--- config.mk ---
export PLATFORM = asap7
export DESIGN_NAME = pu_read_buffer_server_flat
export DESIGN_NICKNAME = d
export VERILOG_FILES = /design/src/rtl/pu_buf_pkg.sv /design/src/rtl/pu_read_buffer_server_if.sv /design/src/rtl/pu_buf_ram.sv /design/src/rtl/pu_read_buffer_server.sv /design/src/flat_wrapper.sv
export SDC_FILE = /design/constraint.sdc
export NUM_CORES = 2
export LEC_CHECK = 0
export ABC_CLOCK_PERIOD_IN_PS = 650
export BUFFER_PORTS_ARGS = -buffer_cell BUFx2_ASAP7_75t_R
export CORE_MARGIN = 2
export CORE_UTILIZATION = 65
export CORNER = BC
export DETAILED_ROUTE_END_ITERATION = 7
export PLACE_DENSITY = 0.85
export SKIP_CTS_REPAIR_TIMING = 1
export SLEW_MARGIN = 10
export SYNTH_ARGS = -nofsm -noshare
export SYNTH_HDL_FRONTEND = slang
export SYNTH_HIERARCHICAL = 1
export SYNTH_MEMORY_MAX_BITS = 65536
export SYNTH_MINIMUM_KEEP_SIZE = 0
export SYNTH_SLANG_ARGS = --single-unit
--- constraint.sdc ---
# times in ps, capacitances in fF
create_clock -name clk -period 650 [get_ports clk]
set_input_delay 65 -clock clk [delete_from_list [all_inputs] [get_ports clk]]
set_output_delay 65 -clock clk [all_outputs]
set_load 10 [all_outputs]
--- src/rtl/pu_buf_pkg.sv ---
// Shared constants and entry layout for the PU read buffer.
// Entries are stored as {last, data} so the transfer boundary travels with the word.
package pu_buf_pkg;

    localparam int BUF_DATA_WIDTH  = 64;
    localparam int BUF_ADDR_WIDTH  = 6;
    localparam int BUF_DEPTH       = 1 << BUF_ADDR_WIDTH;
    localparam int BUF_ENTRY_WIDTH = BUF_DATA_WIDTH + 1;

    typedef struct packed {
        logic                      last;
        logic [BUF_DATA_WIDTH-1:0] data;
    } buf_entry_t;

    function automatic int entry_width(input int data_width);
        return data_width + 1;
    endfunction

endpackage

--- src/rtl/pu_read_buffer_server_if.sv ---
// Fill-side and controller-side signals of the PU read buffer.
// The slave modport is the buffer itself; the master modport is its environment.
interface pu_read_buffer_server_if
    import pu_buf_pkg::*;
#(
    parameter int DATA_WIDTH = BUF_DATA_WIDTH,
    parameter int ADDR_WIDTH = BUF_ADDR_WIDTH
);
    logic                  flush;
    logic                  fill_valid;
    logic [DATA_WIDTH-1:0] fill_data;
    logic                  fill_last;
    logic                  fill_ready;
    logic                  buffer_read_req;
    logic                  buffer_read_data_valid;
    logic [DATA_WIDTH-1:0] buffer_read_data_out;
    logic                  buffer_read_last;
    logic                  buffer_read_empty;
    logic [ADDR_WIDTH:0]   occupancy;
    logic                  underflow_err;

    modport slave (
        input  flush, fill_valid, fill_data, fill_last, buffer_read_req,
        output fill_ready, buffer_read_data_valid, buffer_read_data_out,
               buffer_read_last, buffer_read_empty, occupancy, underflow_err
    );

    modport master (
        output flush, fill_valid, fill_data, fill_last, buffer_read_req,
        input  fill_ready, buffer_read_data_valid, buffer_read_data_out,
               buffer_read_last, buffer_read_empty, occupancy, underflow_err
    );
endinterface

--- src/rtl/pu_buf_ram.sv ---
// Simple dual-port RAM: one write port, one registered read port.
// Only the read register is reset; the array itself is left uninitialised.
module pu_buf_ram #(
    parameter int WIDTH      = 65,
    parameter int ADDR_WIDTH = 6
) (
    input  logic                  clk,
    input  logic                  reset,
    input  logic                  we,
    input  logic [ADDR_WIDTH-1:0] waddr,
    input  logic [WIDTH-1:0]      wdata,
    input  logic                  re,
    input  logic [ADDR_WIDTH-1:0] raddr,
    output logic [WIDTH-1:0]      rdata
);
    logic [WIDTH-1:0] mem [0:(1 << ADDR_WIDTH)-1];
    logic [WIDTH-1:0] rdata_reg;

    always_ff @(posedge clk) begin
        if (we)
            mem[waddr] <= wdata;
    end

    // Holds the last popped entry when no read is issued.
    always_ff @(posedge clk or posedge reset) begin
        if (reset)
            rdata_reg <= '0;
        else if (re)
            rdata_reg <= mem[raddr];
    end

    assign rdata = rdata_reg;
endmodule

--- src/rtl/pu_read_buffer_server.sv ---
// Buffer read responder for the PU controller: FIFO of {last, data} words with
// one-cycle pop latency, full/empty from registered state, sticky underflow flag.
module pu_read_buffer_server
    import pu_buf_pkg::*;
#(
    parameter int DATA_WIDTH = BUF_DATA_WIDTH,
    parameter int ADDR_WIDTH = BUF_ADDR_WIDTH
) (
    input logic                     clk,
    input logic                     reset,
    pu_read_buffer_server_if.slave  bus
);
    localparam logic [ADDR_WIDTH:0] FULL_COUNT = {1'b1, {ADDR_WIDTH{1'b0}}};
    localparam logic [ADDR_WIDTH:0] ONE_COUNT  = {{ADDR_WIDTH{1'b0}}, 1'b1};
    localparam logic [ADDR_WIDTH-1:0] PTR_ONE  = {{(ADDR_WIDTH-1){1'b0}}, 1'b1};

    logic [ADDR_WIDTH-1:0] wr_ptr_reg;
    logic [ADDR_WIDTH-1:0] rd_ptr_reg;
    logic [ADDR_WIDTH:0]   occ_reg;
    logic                  valid_reg;
    logic                  underflow_reg;

    logic                  fill_ready;
    logic                  empty;
    logic                  push;
    logic                  pop;
    logic [DATA_WIDTH:0]   rd_entry;

    assign fill_ready = (occ_reg != FULL_COUNT);
    assign empty      = (occ_reg == '0);

    // Flush overrides both sides in the same cycle.
    assign push = bus.fill_valid && fill_ready && !bus.flush;
    assign pop  = bus.buffer_read_req && !empty && !bus.flush;

    always_ff @(posedge clk or posedge reset) begin
        if (reset) begin
            wr_ptr_reg    <= '0;
            rd_ptr_reg    <= '0;
            occ_reg       <= '0;
            valid_reg     <= 1'b0;
            underflow_reg <= 1'b0;
        end else if (bus.flush) begin
            wr_ptr_reg    <= '0;
            rd_ptr_reg    <= '0;
            occ_reg       <= '0;
            valid_reg     <= 1'b0;
            underflow_reg <= 1'b0;
        end else begin
            valid_reg <= pop;
            if (bus.buffer_read_req && empty)
                underflow_reg <= 1'b1;
            if (push)
                wr_ptr_reg <= wr_ptr_reg + PTR_ONE;
            if (pop)
                rd_ptr_reg <= rd_ptr_reg + PTR_ONE;
            case ({push, pop})
                2'b10:   occ_reg <= occ_reg + ONE_COUNT;
                2'b01:   occ_reg <= occ_reg - ONE_COUNT;
                default: occ_reg <= occ_reg;
            endcase
        end
    end

    pu_buf_ram #(
        .WIDTH      (DATA_WIDTH + 1),
        .ADDR_WIDTH (ADDR_WIDTH)
    ) u_ram (
        .clk   (clk),
        .reset (reset),
        .we    (push),
        .waddr (wr_ptr_reg),
        .wdata ({bus.fill_last, bus.fill_data}),
        .re    (pop),
        .raddr (rd_ptr_reg),
        .rdata (rd_entry)
    );

    assign bus.fill_ready             = fill_ready;
    assign bus.buffer_read_empty      = empty;
    assign bus.occupancy              = occ_reg;
    assign bus.underflow_err          = underflow_reg;
    assign bus.buffer_read_data_valid = valid_reg;
    assign bus.buffer_read_data_out   = rd_entry[DATA_WIDTH-1:0];
    assign bus.buffer_read_last       = rd_entry[DATA_WIDTH];
endmodule

--- src/flat_wrapper.sv ---
// flat-port wrapper written by rule: the top's interface ports become plain ports
module pu_read_buffer_server_flat import pu_buf_pkg::*;
#(
    parameter int DATA_WIDTH = BUF_DATA_WIDTH,
    parameter int ADDR_WIDTH = BUF_ADDR_WIDTH
)
  (clk, reset, bus_flush, bus_fill_valid, bus_fill_data, bus_fill_last, bus_buffer_read_req, bus_fill_ready, bus_buffer_read_data_valid, bus_buffer_read_data_out, bus_buffer_read_last, bus_buffer_read_empty, bus_occupancy, bus_underflow_err);
  pu_read_buffer_server_if #(.DATA_WIDTH(DATA_WIDTH), .ADDR_WIDTH(ADDR_WIDTH)) bus_i ();
  input logic clk;
  input logic reset;
  input wire logic [$bits(bus_i.flush)-1:0] bus_flush;
  input wire logic [$bits(bus_i.fill_valid)-1:0] bus_fill_valid;
  input wire logic [$bits(bus_i.fill_data)-1:0] bus_fill_data;
  input wire logic [$bits(bus_i.fill_last)-1:0] bus_fill_last;
  input wire logic [$bits(bus_i.buffer_read_req)-1:0] bus_buffer_read_req;
  output wire logic [$bits(bus_i.fill_ready)-1:0] bus_fill_ready;
  output wire logic [$bits(bus_i.buffer_read_data_valid)-1:0] bus_buffer_read_data_valid;
  output wire logic [$bits(bus_i.buffer_read_data_out)-1:0] bus_buffer_read_data_out;
  output wire logic [$bits(bus_i.buffer_read_last)-1:0] bus_buffer_read_last;
  output wire logic [$bits(bus_i.buffer_read_empty)-1:0] bus_buffer_read_empty;
  output wire logic [$bits(bus_i.occupancy)-1:0] bus_occupancy;
  output wire logic [$bits(bus_i.underflow_err)-1:0] bus_underflow_err;
  assign bus_i.flush = bus_flush;
  assign bus_i.fill_valid = bus_fill_valid;
  assign bus_i.fill_data = bus_fill_data;
  assign bus_i.fill_last = bus_fill_last;
  assign bus_i.buffer_read_req = bus_buffer_read_req;
  assign bus_fill_ready = bus_i.fill_ready;
  assign bus_buffer_read_data_valid = bus_i.buffer_read_data_valid;
  assign bus_buffer_read_data_out = bus_i.buffer_read_data_out;
  assign bus_buffer_read_last = bus_i.buffer_read_last;
  assign bus_buffer_read_empty = bus_i.buffer_read_empty;
  assign bus_occupancy = bus_i.occupancy;
  assign bus_underflow_err = bus_i.underflow_err;
  pu_read_buffer_server #(.DATA_WIDTH(DATA_WIDTH), .ADDR_WIDTH(ADDR_WIDTH)) u_core (.clk(clk), .reset(reset), .bus(bus_i));
endmodule
; After elaboration in Yosys (flattened, before gate mapping)
; Memory sizes are Yosys's and may differ from the RTL's. A register that Yosys moved wholly into a read port is not among the register bits.
; Cells that the tools add are included.
[word_totals]
romBits = 0
ff_bits = 21
ramBits = 4160
latchBits = 0
n_memories = 1
in_bits = 70
[op_classes]
n_eq_ne = 3
add_sub_neg = 4
order_cmp = 0
muxes = 11
n_shift = 0
n_div = 0
multipliers = 0
n_bitwise = 0
n_reduce_logical = 12
[mem_list]
columns = name, words, width, read_ports, rd_ports_with_merged_regs, wr, line_no
row1 = u_core.u_ram.mem, 64, 65, 1, 1, 1, pu_buf_ram.sv:16  ; logic [WIDTH-1:0] mem [0:(1 << ADDR_WIDTH)-1];
[ops]
columns = operator, count
row1 = $mux 6, 4
row2 = $pmux 7 s2, 1
row3 = $add 6x1->6 const B, 2
row4 = $add 7x1->7 const B, 1
row5 = $logic_not 7->1, 1
row6 = $mux 7, 1
row7 = $ne 7x7->1 const B, 1
row8 = $sub 7x1->7 const B, 1
row9 = $reduce_bool 2->1, 3
row10 = $logic_and 1x1->1, 5
row11 = $mux 1, 5
row12 = $reduce_bool 3->1, 1
row13 = $eq 2x1->1 const B, 1
row14 = $eq 2x2->1 const B, 1
row15 = $logic_not 1->1, 2

; Logic depth before layout (Yosys ltp)
[depth]
ltp_word = 7
ltp_mapped = 14
ltp_nobuf = 11

; Modules after synthesis
; Netlist, hierarchy kept.
[by_module_without_submodules]
columns = module, n_inst, cells_each, seq_area_each_um2, area_per_inst_um2
row1 = pu_buf_ram, 1, 22034, 1237.696, 2797.902
row2 = pu_read_buffer_server, 1, 154, 7.961, 20.864

; Worst setup path after synthesis
; No wires, ideal clock.
[synth_path]
path_type = flip-flop to flip-flop
from = reg u_core.occ_reg[6], in the netlist u_core/bus.occupancy[6]
to = mem u_core.u_ram.mem[42][19]
arrival_ps = 310.6
path_slack_ps = 324.2
path_buffers = 4
setup_time_ps = 15.2
period_less_slack_ps = 325.8
required_time_ps = 634.8
stages_incl_launch_ff = 13
path_cell_list = DFFASRHQNx1 -> INVx1 -> AO31x2 -> NOR2x1 -> BUFx2 -> AND2x2 -> AND3x1 -> BUFx2 -> AND2x2 -> BUFx2 -> BUFx2 -> NOR2x1 -> AO21x1
[synth_via]
elab_chain_cells = 5
[synth_rtl]
columns = element, line_no
row1 = "start, declared", pu_read_buffer_server.sv:19  ; logic [ADDR_WIDTH:0] occ_reg;
row2 = "start signal, assigned", pu_read_buffer_server.sv:58  ; 2'b10: occ_reg <= occ_reg + ONE_COUNT;
row3 = "start signal, assigned", pu_read_buffer_server.sv:59  ; 2'b01: occ_reg <= occ_reg - ONE_COUNT;
row4 = "start signal, assigned", pu_read_buffer_server.sv:60  ; default: occ_reg <= occ_reg;
row5 = $ne 7x7->1, pu_read_buffer_server.sv:29  ; assign fill_ready = (occ_reg != FULL_COUNT);
row6 = $logic_and 1x1->1 (2 in series), pu_read_buffer_server.sv:33  ; assign push = bus.fill_valid && fill_ready && !bus.flush;
row7 = named net u_core.push, pu_read_buffer_server.sv:25  ; logic push;
row8 = $mux 1, pu_buf_ram.sv:20  ; if (we)
row9 = $mux 1 (not written as such), pu_buf_ram.sv:21  ; mem[waddr] <= wdata;
row10 = "end, declared", pu_buf_ram.sv:16
; The timed path passes the listed nets, and every way through them passes these cells.

==> flow_summary.json <==
{
  "min_from": "bus_fill_data[13]",
  "hpwl_um": 42600,
  "busiest_layer": "M2",
  "port_buffers": 145,
  "timing.rr.start": "u_core/rd_ptr_reg[0]",
  "nets": 21000,
  "grt.m4_usage_pct": 5.69,
  "grt_overflow": 0,
  "h-tree-depth": 4,
  "reg2regPathDepth": 9,
  "fp.coreArea_um2": 4320,
  "fin_skew_ps": 12.6,
  "cp.required_ps": 750,
  "status": "complete, but fails checks",
  "relSlewSlack_pct": -12.8,
  "r2r_setup_slack_ps": 134,
  "fin_tns_setup_ps": 0,
  "min_to": "u_core/u_ram/mem[29][13]",
  "fp.dieH_um": 69.9,
  "drv_slew": 91,
  "vias": 195000,
  "violations": "slew limit",
  "seqPwrFrac_pct": 44.2,
  "r2r-end": "u_core/u_ram/rdata[3]",
  "crit_fanout": 100,
  "ys_ff_latch": 4246,
  "p_per_area_nw_per_um2": 8480,
  "cts_tree": "done",
  "grt_pass1_vias": 169000,
  "grtUsagem2_pct": 39.8,
  "clock_latency_ps": 114,
  "cts_buffers": 207,
  "cap_violations": 0,
  "grt_pass1_wl_um": 102000,
  "setup_viol": 0,
  "async_flop_share_pct": 2.03,
  "drt-pass1-iter-count": 6,
  "yosysWarnings": 34,
  "drt-initial-drc-count": 6277,
  "cp_slowest_cell": "OA211x2",
  "p_sw_share_pct": 27.6,
  "largest_reg_flops": 4160,
  "drc": 0,
  "cts_sinks": 4246,
  "viasPerCell": 8.93,
  "gr-usage-all-layers_pct": 16.8,
  "yosys-top-cells-count": "AO21x1 (4837), DFFHQNx1 (4160), NOR2x1 (4136), BUFx2 (2094), OA211x2 (1686)",
  "ir_drop_v": 0.00449,
  "fp-row-count": 243,
  "cpPeakStageDelay_ps": 63,
  "place_congestion": 0.594,
  "leakage_nw": 1980,
  "clockBufferDepth": 4,
  "syn2layout_area_growth_pct": 1.73,
  "synthTopCellsByArea": "DFFHQNx1 (43%), AO21x1 (15%), NOR2x1 (13%)",
  "syn_inst": 22200,
  "antenna_cells": 0,
  "yosysTopAreaCell": "DFFHQNx1",
  "arrival_ps": 616,
  "die_w_um": 69.9,
  "rsz0062_at_grt": "false",
  "totalWireLength_um": 71500,
  "gr-usage-m3_pct": 33.4,
  "yosys.area.top_type_share_pct": 43.0,
  "yosysMostFrequentCell": "AO21x1",
  "p_int_mw": 17.6,
  "synth.distinct_cells": 42,
  "fmax_mhz": 1940,
  "wl_per_cell_um": 3.27,
  "path_clk_slew_ps": 18,
  "hp-class": "input pin to register",
  "syn_area_per_cell_um2": 0.127,
  "hold_violations": 0,
  "switchingPower_mw": 6.72,
  "hold_depth": 3,
  "finalCriticalPeriod_ps": 516,
  "ant_nets": 0,
  "ios": 146,
  "root_buffer": "BUFx16f",
  "pwr-share-comb_pct": 20.5,
  "initial_utilization_pct": 65.3,
  "grt_max_degree": 177,
  "synth_seq_area_share_pct": 44.2,
  "layout-drive-gt1-share_pct": 19.2,
  "path_cells": "INVx3 > BUFx6f > BUFx6f > OA211x2 > OA21x2 > OR4x1 > OA211x2 > OA33x2 > OA21x2",
  "synth_flop_cell": "DFFHQNx1",
  "path_class": "register to register",
  "clock_power_share_pct": 35.4,
  "fin_hold_ws_ps": 7.66,
  "die_area_um2": 4880,
  "start_kind": "register",
  "fin_crit_sh_pct": 79.3,
  "syn_area_um2": 2820,
  "worstMarginPinSlew_ps": 361,
  "end_kind": "register"
}
power by group through the flow:
stage,logic (mW),clock network [mW],registers [mW]
2_1_floorplan,4.36,0,11.1
3_3_place_gp,4.81,0,11.1
3_5_place_dp,4.84,0,11.1
4_1_cts,4.85,8.56,10.8
5_1_grt,5.10,8.83,10.8
6_report,4.98,8.61,10.7
critical path: cells and delay by family, from the launching register on:
kind / cells / cell delay (ps)
AOI/OAI and AO/OA: 5 / 153
buffers and inverters: 3 / 118
DFF: 1 / 56
and+or+nand+nor: 1 / 26
placed cells by master (no fill, tap or decap), drive strengths merged, types with 2 or more instances in the layout:
cell type	n
OA211	1686
AO31	2
OR4	222
AND4	19
AO32	2
AO211	2
AO21	4837
NAND3	4
OR3	282
OAI21	157
CKINVDC	5
BUF	1065
DFFHQN	4160
AO221	78
NAND2	1261
OR5	26
OA21	206
AO33	4
AOI22	2
OR2	445
NOR2	4136
AOI21	66
AND3	166
DFFASRHQN	86
XNOR2	4
AND2	485
INV	1385
TIEHI	86
OA33	57
AOI211	209
worst max path at each step:
| stage | start | to | slack, ps |
|---|---|---|---|
| floorplan | u_core/bus.occupancy[6] | u_core/u_ram/mem[42][19] | 324 |
| global placement | u_core/bus.occupancy[2] | u_core/u_ram/mem[58][41] | 173 |
| detailed placement | u_core/bus.occupancy[2] | u_core/u_ram/mem[58][43] | 165 |
| CTS | u_core/bus.occupancy[2] | u_core/u_ram/mem[58][41] | 161 |
| global route | u_core/rd_ptr_reg[1] | u_core/u_ram/rdata[10] | 123 |
| finish | u_core/rd_ptr_reg[0] | u_core/u_ram/rdata[3] | 134 |
routing by layer:
layer	vias up	wire length [um]
M7	-	22
M6	6	66
M5	61	2010
M4	1175	13600
M3	17400	33300
M2	105000	22400
M1	71200	-
stage by stage:
| stage | power (mW) | setup WS [ps] | utilization [%] | cell area [um2] | std cells |
|---|---|---|---|---|---|
| 6_report | 24.3 | 134 | 66.4 | 2870 | 21900 |
| 2_1_floorplan | 15.4 | 324 | - | 2820 | 22300 |
| 5_1_grt | 24.7 | 123 | 66.4 | 2870 | 21900 |
| 4_1_cts | 24.2 | 161 | 66.4 | 2860 | 21800 |
| 3_3_place_gp | 15.9 | 173 | 63.7 | 2750 | 21500 |
| 3_5_place_dp | 15.9 | 165 | 63.7 | 2750 | 21500 |
logic make-up (layout without fill, tap and decap cells):
kind of cell,count (synthesis),after routing,synth area share [%]
compound gates,7309,7309,25.7
xor+xnor,4,4,0.0228
fa+ha+maj,1,1,0.00724
buf+inv,3579,2455,8.01
flops,4246,4246,44.2
other cells,2,86,0.00310
simple gates,7047,7047,22.0
layout make-up:
cell class                 instances  area, um2
clock buffer                     333        110
inverter                        1340       59.2
timing repair buffer             732       71.2
fill                           20700       1450
tie                               86       3.76
sequential                      4246       1250
tap                              731       21.3
clock inverter                    50       5.89
multi-input combinational      14400       1350
(Power assumes the default switching activity.)
